===== src/rtl/result_buffer_manager_pkg.sv =====
// Shared types and sizing for the result buffer manager.
package result_buffer_manager_pkg;

    localparam int RESULT_BUFFER_SIZE    = 8;
    localparam int RESULT_BUFFER_ID_SIZE = $clog2(RESULT_BUFFER_SIZE);

    typedef logic [31:0] ResultBufferEntryType;

    typedef enum logic {
        RB_IDLE,
        RB_FLUSH
    } RBMgrStateType;

endpackage


===== src/rtl/result_buffer_manager_rb_free_finder.sv =====
// Priority encoder: lowest unallocated entry index plus an any-free flag.
module rb_free_finder #(
    parameter int RB_SIZE = 8,
    parameter int RB_ID_W = 3
) (
    input  logic [RB_SIZE-1:0] alloc_vec,
    output logic [RB_ID_W-1:0] free_idx,
    output logic               any_free
);

    // Walk from the top down so the lowest free index is the one that sticks.
    always_comb begin
        free_idx = '0;
        any_free = 1'b0;
        for (int i = RB_SIZE - 1; i >= 0; i--) begin
            if (!alloc_vec[i]) begin
                free_idx = RB_ID_W'(i);
                any_free = 1'b1;
            end
        end
    end

endmodule


===== src/rtl/result_buffer_manager.sv =====
// Result buffer allocator with write-back, read port, release and sequential flush.
// Define RB_WR_BYPASS_EN to forward a same-cycle write onto the read port.
module result_buffer_manager
    import result_buffer_manager_pkg::*;
#(
    parameter int RB_SIZE = RESULT_BUFFER_SIZE,
    parameter int RB_ID_W = RESULT_BUFFER_ID_SIZE
) (
    input  logic               clk,
    input  logic               reset,
    input  logic               alloc_req,
    output logic               alloc_gnt,
    output logic [RB_ID_W-1:0] alloc_idx,
    input  logic               wr_en,
    input  logic [RB_ID_W-1:0] wr_idx,
    input  logic [31:0]        wr_data,
    input  logic [RB_ID_W-1:0] rd_idx,
    output logic [31:0]        rd_data,
    output logic               rd_valid,
    input  logic               rel_en,
    input  logic [RB_ID_W-1:0] rel_idx,
    input  logic               flush_req,
    output logic               flush_busy,
    output logic [RB_ID_W:0]   free_count,
    output logic               full
);

    localparam logic [RB_ID_W:0] COUNT_ONE  = (RB_ID_W+1)'(1);
    localparam logic [RB_ID_W:0] COUNT_FULL = (RB_ID_W+1)'(RB_SIZE);

    logic [RB_SIZE-1:0]                       alloc_vec_q, alloc_vec_d;
    logic [RB_SIZE-1:0]                       valid_vec_q, valid_vec_d;
    ResultBufferEntryType [RB_SIZE-1:0]       data_q, data_d;
    RBMgrStateType                            state_q, state_d;
    logic [RB_ID_W-1:0]                       flush_ptr_q, flush_ptr_d;
    logic [RB_ID_W:0]                         free_count_q, free_count_d;

    logic [RB_ID_W-1:0] free_idx;
    logic               any_free;
    logic               is_idle;
    logic               rel_hit;
    logic               wr_hit;

    rb_free_finder #(
        .RB_SIZE (RB_SIZE),
        .RB_ID_W (RB_ID_W)
    ) u_free_finder (
        .alloc_vec (alloc_vec_q),
        .free_idx  (free_idx),
        .any_free  (any_free)
    );

    assign is_idle    = (state_q == RB_IDLE);
    assign full       = (free_count_q == '0);
    assign free_count = free_count_q;
    assign flush_busy = (state_q == RB_FLUSH);
    assign alloc_idx  = free_idx;
    assign alloc_gnt  = alloc_req & ~full & any_free & is_idle & ~flush_req;

    // Release beats a write to the same entry in the same cycle.
    assign rel_hit = is_idle & rel_en & alloc_vec_q[rel_idx];
    assign wr_hit  = is_idle & wr_en & alloc_vec_q[wr_idx]
                   & ~(rel_hit & (rel_idx == wr_idx));

    always_comb begin
        rd_valid = alloc_vec_q[rd_idx] & valid_vec_q[rd_idx];
        rd_data  = rd_valid ? data_q[rd_idx] : '0;
`ifdef RB_WR_BYPASS_EN
        if (wr_hit && (wr_idx == rd_idx)) begin
            rd_valid = 1'b1;
            rd_data  = wr_data;
        end
`endif
    end

    always_comb begin
        alloc_vec_d  = alloc_vec_q;
        valid_vec_d  = valid_vec_q;
        data_d       = data_q;
        state_d      = state_q;
        flush_ptr_d  = flush_ptr_q;
        free_count_d = free_count_q;
        case (state_q)
            RB_IDLE: begin
                if (wr_hit) begin
                    data_d[wr_idx]      = wr_data;
                    valid_vec_d[wr_idx] = 1'b1;
                end
                if (rel_hit) begin
                    alloc_vec_d[rel_idx] = 1'b0;
                    valid_vec_d[rel_idx] = 1'b0;
                end
                if (alloc_gnt) begin
                    alloc_vec_d[free_idx] = 1'b1;
                    valid_vec_d[free_idx] = 1'b0;
                end
                if (alloc_gnt && !rel_hit) begin
                    free_count_d = free_count_q - COUNT_ONE;
                end else if (rel_hit && !alloc_gnt) begin
                    free_count_d = free_count_q + COUNT_ONE;
                end
                if (flush_req) begin
                    state_d     = RB_FLUSH;
                    flush_ptr_d = '0;
                end
            end
            RB_FLUSH: begin
                alloc_vec_d[flush_ptr_q] = 1'b0;
                valid_vec_d[flush_ptr_q] = 1'b0;
                data_d[flush_ptr_q]      = '0;
                flush_ptr_d              = flush_ptr_q + RB_ID_W'(1);
                if (flush_ptr_q == RB_ID_W'(RB_SIZE - 1)) begin
                    state_d      = RB_IDLE;
                    flush_ptr_d  = '0;
                    free_count_d = COUNT_FULL;
                end
            end
            default: begin
                state_d = RB_IDLE;
            end
        endcase
    end

    always_ff @(posedge clk) begin
        if (reset) begin
            alloc_vec_q  <= '0;
            valid_vec_q  <= '0;
            data_q       <= '0;
            state_q      <= RB_IDLE;
            flush_ptr_q  <= '0;
            free_count_q <= COUNT_FULL;
        end else begin
            alloc_vec_q  <= alloc_vec_d;
            valid_vec_q  <= valid_vec_d;
            data_q       <= data_d;
            state_q      <= state_d;
            flush_ptr_q  <= flush_ptr_d;
            free_count_q <= free_count_d;
        end
    end

endmodule


===== config.mk =====
export PLATFORM = asap7
export DESIGN_NAME = result_buffer_manager
export DESIGN_NICKNAME = d
export VERILOG_FILES = /design/src/rtl/result_buffer_manager_pkg.sv /design/src/rtl/result_buffer_manager_rb_free_finder.sv /design/src/rtl/result_buffer_manager.sv
export SDC_FILE = /design/constraint.sdc
export NUM_CORES = 1
export LEC_CHECK = 0
export BUFFER_PORTS_ARGS = -buffer_cell BUFx2_ASAP7_75t_R
export CORE_MARGIN = 2
export CORE_UTILIZATION = 56
export CORNER = TC
export DETAILED_ROUTE_END_ITERATION = 12
export GPL_ROUTABILITY_DRIVEN = 0
export PLACE_DENSITY_LB_ADDON = 0.1
export SLEW_MARGIN = 20
export SYNTH_ARGS = -nofsm -noshare
export SYNTH_HDL_FRONTEND = slang
export SYNTH_SLANG_ARGS = --single-unit
export TNS_END_PERCENT = 20

===== constraint.sdc =====
# times in ps, capacitances in fF
create_clock -name clk -period 370 [get_ports clk]
set_clock_uncertainty 10 [all_clocks]
set_input_delay 55.5 -clock clk [delete_from_list [all_inputs] [get_ports clk]]
set_output_delay 55.5 -clock clk [all_outputs]
set_load 3 [all_outputs]

==> results summary, run 1 <==
The run finished, with violations left. The final reports fail on negative setup slack. The number of antenna diodes came out at 0. In this run the critical register-to-register path is launched from alloc_vec_q[1]$_SDFF_PP0_. The total power density per cell area is 7150 nW/um^2.

The pin count of the biggest net entering global routing is between 80 and 90. The maximum fanout encountered on the critical timing path came out at 8. The max-slew violation count came out at 0. At the end of the flow the core is filled with cells to 0.629.

The via-per-instance ratio came out at roughly 8.4. The routed length on M2 came out at 2340 um. The number of DRC markers in iteration 0 is 561. Setup repair after global routing could not meet its margin everywhere. The detailed-route wire length came out at 6110 um.

The number of distinct library cell variants in the gate-level netlist after synthesis came out at 34. The total length of routed M4 wires came out at approximately 680 um. The routed design uses 2950 um of M3 wire. In the global route stage, overall resource usage came out at 0.114.

The leakage dissipation came out at 279 nW. The count of vias placed by the detailed router is roughly 19000. The launch point of the worst path is alloc_vec_q[2]$_SDFF_PP0_. The clock tree from TritonCTS is built. In this run the count of I/O pins placed on the die edge is 90. The total global routing overflow came out at 0. The vertical die dimension is 25.0 um. After the last flow step, the layout net total stands at ~2100. The fill cell total of the finished layout came out at 2377. After legalization and detailed placement, the total HPWL measured 3720 um. The final count of hold timing violations is 0.

For this configuration, the core starts out at a cell density of 0.568. The floorplan step defined a die boundary enclosing 626 um^2. Of the total synthesized cell area, the portion taken by full adders, half adders and majority gates is 0.000824.

The global-route wire length before repair is about 9200 um. The part of the cycle the worst path needs came out at 1.24. The critical path startpoint category is a flop. The arrival time at the worst endpoint came out at 393 ps.

The number of clock buffers added by TritonCTS is 37. The number of buffers between clock root and the deepest sink is 3. The floorplan has 77 rows. The count of mapped cells out of synthesis came out at ~2000.

The clock-pin slew reported for the worst setup and hold paths after clock tree synthesis came out at 16 ps. In the synthesized netlist the dominant register cell turns out to be DFFHQNx1. Static timing analysis puts the maximum clock frequency at 2180 MHz. A synthesized cell averages between 0.1 and 0.15 um^2. The library cell used as clock root buffer is BUFx4. The floorplan core area came out at approximately 440 um^2. The count of maximum capacitance violations is 0. The basic-gate share of the synthesized area counting and, or, nand and nor cells is 0.239.

The remaining design rule violation count is 0. The share of synthesized flip-flops with an asynchronous set or reset came out at 0. The number of global-route vias before repair came out at around 17000.

Setup violations remaining at the end of the flow were counted as 266. The width of the chip is 25.0 um. The total area of multi-input combinational cells came out at approximately 140 um^2. The maximum level of the CTS H-tree is 2. The worst max-slew margin expressed relative to the limit came out at 0.446. The count of TritonRoute iterations in the first routing pass is 4. The number of input and output port buffers inserted is 89. The main combinational cell family by area after synthesis is compound AO/OA/AOI/OAI gates. IR analysis of the VDD net gives a maximum drop of 0.00410 V. The post-synthesis cell area came out at 248 um^2. The count of antenna-violating nets left after detailed routing came out at 0. The worst slack at placement came out at -9.71 ps. The startpoint of the lowest-slack hold path is wr_data[29]. For this run, the number of Yosys warnings is 1.

The tightest min-delay check is of the in -> reg type. The fraction of layout instances using a drive strength above 1 came out at 0.327. The post-synthesis share of cell area spent on xor and xnor gates came out at 0.00259.

The post-layout minimum cycle time is 459 ps. After detailed routing, the average wire length per cell comes to 2.68 um. The endpoint kind of the worst setup timing path is a primary output. For the worst setup path, the data required time is roughly 300 ps. The library cells used most frequently in the layout, excluding fill and tap cells, are DFFHQNx1, NAND2x1, OR3x1. The slew at the pin closest to its max-slew limit came out at between 150 and 200 ps. The post-synthesis sequential area ratio is 0.330. The area added between synthesis and finish is 10.7%. The clock latency of the later-clocked register in the worst-skew pair came out at around 99 ps.

The number of synthesized register bits came out at 280. The synthesized-area fraction occupied by ao, oa, aoi and oai cells is 0.321. Registers take 81.7 um^2. The kind of critical path is reg -> out. The net count of the mapped netlist came out at 2079. Setup slack on the critical path of the routed design comes to -89.0 ps. The most common library cell in the layout ignoring fill and taps is DFFHQNx1.

The number of sinks handled by clock tree synthesis is 280.
registers in the layout, summed over array words and instances, names as in the netlist:
register / flops
free_count: 4
valid_vec_q: 8
data_q: 256
flush_ptr_q: 3
alloc_vec_q: 8
flush_busy: 1
timing repair:
action | in CTS | in global routing
endpoints found under the setup margin | 36 | 231
hold endpoints to repair | 246 | 49
gates resized for setup | 91 | 40
hold buffers | 39 | 8
gates cloned | 4 | 6
setup buffers | 4 | 11
pin swaps | 25 | 23
area by class of cell:
cell class | count | share of cell area
multi-input combinational | 1336 | 0.510
tap | 154 | 0.0164
inverter | 167 | 0.0274
sequential | 280 | 0.298
clock inverter | 1 | 0.000266
clock buffer | 64 | 0.0325
timing repair buffer | 279 | 0.115
critical path, cell delays in order (launching register included):
cell	delay, ps
DFFHQNx1	57
BUFx3	26
BUFx6f	17
OR3x1	26
AND3x1	17
OR3x1	33
NAND2x2	32
BUFx6f	29
OA211x2	32
BUFx6f	19
cell families after synthesis:
logic type | count (synthesis)
AND/OR/NAND/NOR | 670
AO/OA/AOI/OAI | 661
buffers and inverters | 415
flip-flops | 280
XOR/XNOR | 4
adder cells (fa/ha/maj) | 1
metal layers:
metal | vias to the layer above | share of wire | GRT usage
M4 | 134 | 0.11 | 0.0264
M7 | - | 0 | 0
M2 | 10600 | 0.38 | 0.277
M6 | 0 | 0 | 0
M1 | 7188 | - | -
M5 | 0 | 0.023 | 0.0204
M3 | 1182 | 0.48 | 0.229
per-stage QoR:
step                      hold slack, ps  std cells  area (um^2)  power (mW)  TNS (ps)
after floorplan                     53.3       2031          248        1.14     -24.9
after detailed placement            54.7       2142          254        1.18      -355
final                               5.40       2281          274        1.96     -6469
after global routing             -0.0127       2281          274        2.00     -8450
after global placement              54.7       2142          254        1.18     -84.0
after CTS                         0.0962       2254          269        1.95     -2933
synth_stat cells, drive strengths merged (4+ instances only):
cell    count  area [um^2]
INV       167         7.32
AO221       4        0.583
AOI211    103         18.0
AOI21     141         16.4
AND4        7        0.714
BUF       248         19.1
DFFHQN    280         81.6
OA21      138         14.1
OR4        13         1.33
OAI21       6        0.700
AO32        6        0.700
AO31        5         1.17
NOR2       46         4.02
XNOR2       4        0.642
NAND2     242         21.2
AND3      150         13.1
AO21       86         7.54
OA211     168         19.6
AND2       17         1.49
OR2         6        0.525
OR3       184         16.1
power breakdown:
group          internal, mW  switching (mW)  total (mW)
clock network         0.434           0.340       0.775
logic                 0.111           0.164       0.275
registers             0.907         0.00404       0.911
total                  1.45           0.508        1.96
worst paths after layout:
kind                         endpoint  slack [ps]  depth (start not counted)
max                       rd_data[28]         -89                          9
min reg2reg   data_q[53]$_SDFFE_PP0P_          55                          2
min          data_q[125]$_SDFFE_PP0P_           5                          4
max reg2reg  data_q[174]$_SDFFE_PP0P_         -33                         12
(Power assumes the default switching activity.)
==> run 2: changes to the inputs <==
--- a/config.mk
+++ b/config.mk
@@ -12,6 +12,7 @@
 export DETAILED_ROUTE_END_ITERATION = 12
 export GPL_ROUTABILITY_DRIVEN = 0
 export PLACE_DENSITY_LB_ADDON = 0.1
+export SKIP_LAST_GASP = 1
 export SLEW_MARGIN = 20
 export SYNTH_ARGS = -nofsm -noshare
 export SYNTH_HDL_FRONTEND = slang
==> run 2 against run 1 <==
- the flow still finishes with violations (negative setup slack)
- via count is 0.73% lower
- largest cell class unchanged
- sequential share of layout area grew 0.31 points
- register-to-register slack gained 17 ps
- sequential cell count is the same
- setup slack got worse by 1.9 ps
- wire length down 1.0%
- highest routed layer unchanged
- design area fell by 1.0%
- critical path depth did not move
- combinational power fell by 2%
- clock-buffer cell count did not move
==> results summary, run 2 (synthesis results as in run 1) <==
The tree is rooted in a BUFx4. The maximum clock frequency came out at 2170 MHz (-0.42%). The area added between synthesis and finish is 9.56%. The global-route wire length before repair is 9190 um (about the same). The worst setup path is captured at a primary output.

The number of antenna diodes is 0 (unchanged). The final count of hold timing violations is 0 (unchanged). The floorplan core area is 436 um^2 (unchanged).

The worst max-slew margin expressed relative to the limit came out at 0.447 (+0.00110). The proportion of power drawn by combinational gates came out at 0.138 (-0.002). The required arrival time at the worst endpoint is 305 ps (about the same).

The slew at the pin closest to its max-slew limit is 177 ps (-0.351 ps). The number of cell rows came out at 77 (unchanged). The count of maximum capacitance violations is 0 (unchanged). The internal power summed over all cells came out at 1.45 mW (-0.26%). The number of buffers between clock root and the deepest sink was 3 (unchanged).

The worst setup slack after layout came out at -90.9 ps (-1.92 ps). The leakage dissipation was 271 nW (-3.0%). The part of the cycle the worst path needs is 1.25 (+0.00518). The maximum resistive drop on vdd is 0.00409 V (-0.30%).

Setup repair after global routing could not meet its margin everywhere. The total power density per cell area came out at 7210 nW/um^2 (+0.77%). The total die area is 626 um^2 (unchanged).

The count of antenna-violating nets left after detailed routing came to 0 (unchanged). The via-per-instance ratio came to 8.34 (-0.34%). The switching part of the total came out at 0.259 (about the same). The endpoint of the most critical register-to-register path is data_q[179]$_SDFFE_PP0P_. The largest registers in the layout are data_q x256, alloc_vec_q x8, valid_vec_q x8.

The library cell used most frequently in the layout, excluding fill and tap cells, is DFFHQNx1. The total global-route track usage came out at 0.114 (about the same). The number of setup violations in the final report is 194 (-27%). The clock buffer count from CTS came to 37 (unchanged). The highest-delay cell along the critical path is DFFHQNx1. The detailed-route wire length came out at 6040 um (-1.0%). The post-layout minimum cycle time is 461 ps (+1.92 ps). The run finished, with violations left.

The number of DRC markers in iteration 0 is 515 (-8.2%). The total global routing overflow was 0 (unchanged). The final reports fail on negative setup slack.

Counting flops per register, the top entry is data_q. The critical path's largest stage delay is 58 ps (about the same). The share of the core filled with cells came out at 0.623 (-0.00649).

The number of cells on the worst reg-to-reg path is 11 (-1). The count of TritonRoute iterations in the first routing pass came out at 4 (unchanged). Among the stages of the critical path, the cell type that occurs most often is BUFx6f. In this run the critical register-to-register path is launched from alloc_vec_q[1]$_SDFF_PP0_. The count of vias placed by the detailed router is 18900 (-0.73%). The proportion of power drawn by flip-flops and latches is 0.466 (about the same). The maximum fanout encountered on the critical timing path came out at 8 (unchanged).

The count of nets after finishing came to 2140 (-0.42%). The max-slew violation count is 0 (unchanged). The clock latency of the later-clocked register in the worst-skew pair is 98 ps (about the same). The effective utilization at floorplan was 0.568 (unchanged). The class of the worst hold path is in -> reg. The worst hold path depth came out at 4 (unchanged). The arrival time at the worst endpoint came out at 395 ps (+2 ps). The net switching component of the power is 0.506 mW (-0.29%).

The path with the worst hold slack has its endpoint at data_q[125]$_SDFFE_PP0P_. The remaining design rule violation count is 0 (unchanged). TritonCTS built the clock tree.

The width of the chip is 25.0 um (unchanged). The slack of the worst reg-to-reg path came out at -16 ps (+17 ps). The worst slack at placement is -9.71 ps (unchanged). The power after layout is 1.96 mW (-0.27%). The part of the total power dissipated in the clock network was 0.396 (about the same).

The clock-pin slew reported for the worst setup and hold paths after clock tree synthesis came out at 16 ps (about the same). The number of sinks handled by clock tree synthesis came out at 280 (unchanged). The per-cell routed wire length came out at 2.66 um (-0.64%).

The number of global-route vias before repair came out at 16600 (-0.11%). The setup path with the least slack is of type reg -> out. The number of flip-flops in the largest register is 256 (unchanged). The vertical die dimension came out at 25.0 um (unchanged). Leaving out fill and tap cells, the most frequent cells in the layout are DFFHQNx1, NAND2x1, OR3x1. The final HPWL from detailed placement is 3720 um (unchanged). The number of input and output port buffers inserted was 89 (unchanged). The maximum level of the CTS H-tree was 2 (unchanged). The pin count of the biggest net entering global routing came out at 89 (unchanged). The fill cell total of the finished layout came to 2391 (+0.59%).

Walking the worst path, the cells encountered are BUFx3 -> BUFx6f -> OR3x1 -> AND3x1 -> OR3x1 -> NAND2x2 -> BUFx6f -> OA211x2 -> BUFx6f. In this run the most critical hold path is launched from wr_data[29]. The worst setup path is launched from a flop. The number of top-level pins is 90 (unchanged). The fraction of layout instances using a drive strength above 1 came out at 0.324 (-0.00333).
[run 2: what timing repair did]
action                                  4_1_cts  5_1_grt
setup buffers                                 4        8
pin swaps                                     9       17
hold buffers                                 39        8
endpoints found under the setup margin       36      227
hold endpoints to repair                    246       49
cloned                                        4        0
resized for setup                            31       60
[run 2: area by class of cell]
| cell class | instances | area [um^2] | share of cell area |
|---|---|---|---|
| Multi-Input combinational cell | 1336 | 140 | 0.515 |
| Clock buffer | 64 | 8.91 | 0.0328 |
| Inverter | 167 | 7.49 | 0.0276 |
| Tap cell | 154 | 4.49 | 0.0166 |
| Clock inverter | 1 | 0.0729 | 0.000269 |
| Sequential cell | 280 | 81.7 | 0.301 |
| Timing Repair Buffer | 270 | 28.9 | 0.106 |
[run 2: per-layer routing]
metal  GRT usage  wire length, um  vias to the layer above
M1             -                -                     7171
M2         0.277             2330                    10500
M3         0.229             2940                     1108
M4        0.0261              641                      121
M5        0.0200              135                        0
M6             0                0                        0
M7             0                0                        -
[run 2: worst max-delay path by stage]
stage	start	to	slack [ps]	depth (start not counted)
finish	alloc_vec_q[2]$_SDFF_PP0_	rd_data[28]	-91	9
global route	alloc_vec_q[2]$_SDFF_PP0_	rd_data[9]	-103	9
CTS	alloc_vec_q[2]$_SDFF_PP0_	rd_data[22]	-92	9
detailed placement	rel_idx[2]	data_q[206]$_SDFFE_PP0P_	-10	10
global placement	rel_idx[2]	data_q[206]$_SDFFE_PP0P_	-5	10
floorplan	free_count[2]$_SDFFE_PP0P_	free_count[2]$_SDFFE_PP0P_	-25	12
[run 2: critical path: cells and delay by family, from the launching register on]
family | cells | cell delay (ps)
and+or+nand+nor | 4 | 107
DFF | 1 | 58
buffers and inverters | 4 | 92
AOI/OAI and AO/OA | 1 | 33
[run 2: per-stage QoR]
stage	hold WS, ps	TNS, ps	area, um^2	std cells
finish	5.49	-3896	271	2272
global route	-0.0127	-5777	271	2272
CTS	0.0932	-3263	267	2254
detailed placement	54.7	-355	254	2142
global placement	54.7	-84.0	254	2142
floorplan	53.3	-24.9	248	2031
[run 2: power by group through the flow]
stage                     clock network [mW]  registers [mW]  logic (mW)
final                                  0.775           0.911       0.269
after detailed placement                   0           0.940       0.242
after global routing                   0.809           0.910       0.280
after CTS                              0.776           0.912       0.255
after floorplan                            0           0.940       0.196
after global placement                     0           0.940       0.241
==> run 3: changes to the inputs <==
--- a/config.mk
+++ b/config.mk
@@ -6,7 +6,6 @@
 export NUM_CORES = 1
 export LEC_CHECK = 0
 export BUFFER_PORTS_ARGS = -buffer_cell BUFx2_ASAP7_75t_R
-export CORE_MARGIN = 2
 export CORE_UTILIZATION = 56
 export CORNER = TC
 export DETAILED_ROUTE_END_ITERATION = 12
==> run 3 against run 2 <==
- global-route usage grew 1.7 points
- first-iteration DRC count decreased by 11%
- register-to-register slack worse by 10 ps
- wire length is 2.8% lower
- highest routed layer unchanged
- sequential power is essentially flat
- core utilization decreased by 1.1 points
- largest power group unchanged
- the run ends with negative hold slack, max-slew violations, negative setup slack unresolved
- power down 3.0%
- via count is 0.45% lower
==> results summary, run 3 (synthesis results as in run 1) <==
The min-delay analysis places its worst path in the category in -> reg. The cell sitting at the root of the clock tree is a BUFx4. The worst slack at placement came out at -6.26 ps (+3.45 ps).

The clock-pin slew reported for the worst setup and hold paths after clock tree synthesis is 16 ps (about the same). The run finished, with violations left. The maximum fanout encountered on the critical timing path was 14 (+6). The count of TritonRoute iterations in the first routing pass came to 4 (unchanged). The critical path in this run is classified as reg -> out. The number of buffers between clock root and the deepest sink is 3 (unchanged).

The post-layout minimum cycle time is 456 ps (-4.42 ps). The worst register-to-register path ends at data_q[75]$_SDFFE_PP0P_. The final HPWL from detailed placement is 3670 um (-1.2%). The post-route cell area was 267 um^2 (-1.7%).

The slew at the pin closest to its max-slew limit came out at 684 ps (+507 ps). The startpoint identified for the worst hold timing path is reset. The pin count of the biggest net entering global routing is 144 (+62%).

The number of cell rows came out at 77 (unchanged). The sum of M3 wire segment lengths after detailed routing came out at 2850 um (-3.1%). The total length of routed M4 wires came to 678 um (+5.8%). The vertical die dimension is 23.0 um (-8.0%). The clock latency of the later-clocked register in the worst-skew pair came out at 99 ps (about the same).

The global-route track usage on M3 came to 0.266 (+0.0370). The number of sinks handled by clock tree synthesis came out at 280 (unchanged). The most common library cell in the layout ignoring fill and taps is DFFHQNx1.

The M2 track demand over resource was 0.320 (+0.0436). TritonCTS built the clock tree. The post-route non-filler standard cell count was 2260 (-0.53%). In the final layout, the registers with the most flip-flops are data_q x256, alloc_vec_q x8, valid_vec_q x8. The maximum resistive drop on vdd is 0.00350 V (-14%).

More flip-flops sit in one register than any other, and that register is data_q. The cell area after placement is 254 um^2 (+0.26%). Leaving out fill and tap cells, the most frequent cells in the layout are DFFHQNx1, NAND2x1, OR3x1.

The max-slew violation count is 73 (+73). The total global routing overflow is 0 (unchanged). The total die area is 530 um^2 (-15%).

The accumulated negative setup slack is -4378 ps (-482 ps). The count of vias placed by the detailed router is 18900 (-0.45%). The number of setup violations in the final report is 210 (+8.2%). The worst max-slew margin expressed relative to the limit is -1.14 (-1.59). The number of DRC markers in iteration 0 is 460 (-11%). The register area was 81.6 um^2 (about the same). The path with the worst hold slack has its endpoint at data_q[127]$_SDFFE_PP0P_. The arrival time at the worst endpoint was 391 ps (-4 ps). The number of input and output port buffers inserted is 89 (unchanged). The count of antenna-violating nets left after detailed routing came out at 0 (unchanged). The number of top-level pins is 90 (unchanged). The maximum level of the CTS H-tree is 2 (unchanged). The number of antenna diodes is 0 (unchanged). The remaining design rule violation count is 0 (unchanged).

The area growth from synthesis to layout is 7.67%. The global-route wire length before repair was 8980 um (-2.4%). The clock buffer count from CTS came to 37 (unchanged). The required arrival time at the worst endpoint came out at 305 ps (about the same).

The maximum clock frequency came to 2190 MHz (+0.97%). The per-cell routed wire length is 2.60 um (-2.3%). The checks that failed: negative hold slack, max-slew violations, negative setup slack. The total area of multi-input combinational cells came to 140 um^2 (unchanged).

The effective utilization at floorplan is 0.568 (unchanged). The slack of the worst reg-to-reg path is -26 ps (-10 ps). The detailed-route wire length came to 5870 um (-2.8%).

The total global-route track usage came out at 0.131 (+0.0174). The global routing usage on M4 came out at 0.0303 (+0.00416). The count of nets after finishing came to 2134 (-0.28%). The width of the chip is 23.0 um (-8.0%). The number of flip-flops in the largest register came out at 256 (unchanged). The part of the cycle the worst path needs is 1.23 (-0.0119).

The worst setup path is captured at a primary output. The number of cells on the worst reg-to-reg path is 12 (+1). STA classifies the critical path startpoint as a flop.

The worst setup slack after layout came out at -86.5 ps (+4.42 ps). The global routing stage identified its most utilized layer as M2. The tightest hold margin came out at -2.87 ps (-8.37 ps).

The cell count after placement is 2153 (+0.51%). The number of global-route vias before repair came out at 16800 (+0.88%). The fraction of layout instances using a drive strength above 1 is 0.319 (-0.00528). Setup repair after global routing could not meet its margin everywhere. The fill cell total of the finished layout is 2362 (-1.2%).

The routed length on M2 is 2220 um (-4.5%). The leakage dissipation is 259 nW (-4.2%). The floorplan core area came to 436 um^2 (unchanged). The via-per-instance ratio is 8.34 (about the same). The worst hold path depth came out at 3 (-1). The total power density per cell area is 7120 nW/um^2 (-1.2%).

The launch point of the worst reg-to-reg path is alloc_vec_q[3]$_SDFF_PP0_. The count of maximum capacitance violations is 0 (unchanged). The final count of hold timing violations is 2 (+2).
run 3: cell types whose count changed in the layout (fill, tap and decap cells not counted), sizes merged:
cell  delta
BUF     -11
INV      -1
run 3: through the flow:
step | total power, mW | util
detailed placement | 1.19 | 0.584
global route | 1.95 | 0.612
global placement | 1.18 | 0.584
finish | 1.90 | 0.612
floorplan | 1.14 | -
CTS | 1.90 | 0.609
run 3: worst max path at each step:
stage / end / start / slack, ps / depth (start not counted)
after floorplan: free_count[2]$_SDFFE_PP0P_ / free_count[2]$_SDFFE_PP0P_ / -25 / 12
after global placement: data_q[188]$_SDFFE_PP0P_ / rel_idx[0] / -2 / 10
after detailed placement: free_count[2]$_SDFFE_PP0P_ / rel_idx[1] / -6 / 12
after CTS: rd_data[17] / alloc_vec_q[1]$_SDFF_PP0_ / -92 / 9
after global routing: rd_data[28] / alloc_vec_q[0]$_SDFF_PP0_ / -101 / 9
final: rd_data[26] / alloc_vec_q[3]$_SDFF_PP0_ / -86 / 9
run 3: power by group:
part | leakage (nW) | total, mW | switching [mW] | internal [mW]
logic | 187 | 0.257 | 0.160 | 0.0973
registers | 61.3 | 0.912 | 0.00378 | 0.908
clock network | 10.6 | 0.729 | 0.324 | 0.404
run 3: layer usage:
layer / part of all wire / vias up
M1: - / 7152
M2: 0.38 / 10500
M3: 0.48 / 1124
M4: 0.12 / 116
M5: 0.021 / 0
M6: 0 / 0
M7: 0 / -
run 3: worst max-delay path: stages, from the launching register on:
cell      delay (ps)
DFFHQNx1          57
BUFx3             26
BUFx6f            17
OR3x1             28
AND3x1            17
OR3x1             34
NAND2x2           26
BUFx6f            29
OA211x2           29
BUFx2             24
run 3: timing repair:
| item | CTS | global route |
|---|---|---|
| hold endpoints to repair | 248 | 20 |
| cloned | 1 | 0 |
| pin swaps | 1 | 1 |
| setup buffers | 1 | 4 |
| hold buffers | 33 | 9 |
| gates resized for setup | 4 | 14 |
| setup endpoints to repair | 35 | 101 |
run 3: layout make-up:
cell class	count	area share
Multi-Input combinational cell	1336	0.524
Sequential cell	280	0.306
Timing Repair Buffer	264	0.0937
Clock buffer	59	0.0309
Inverter	167	0.0279
Tap cell	154	0.0168
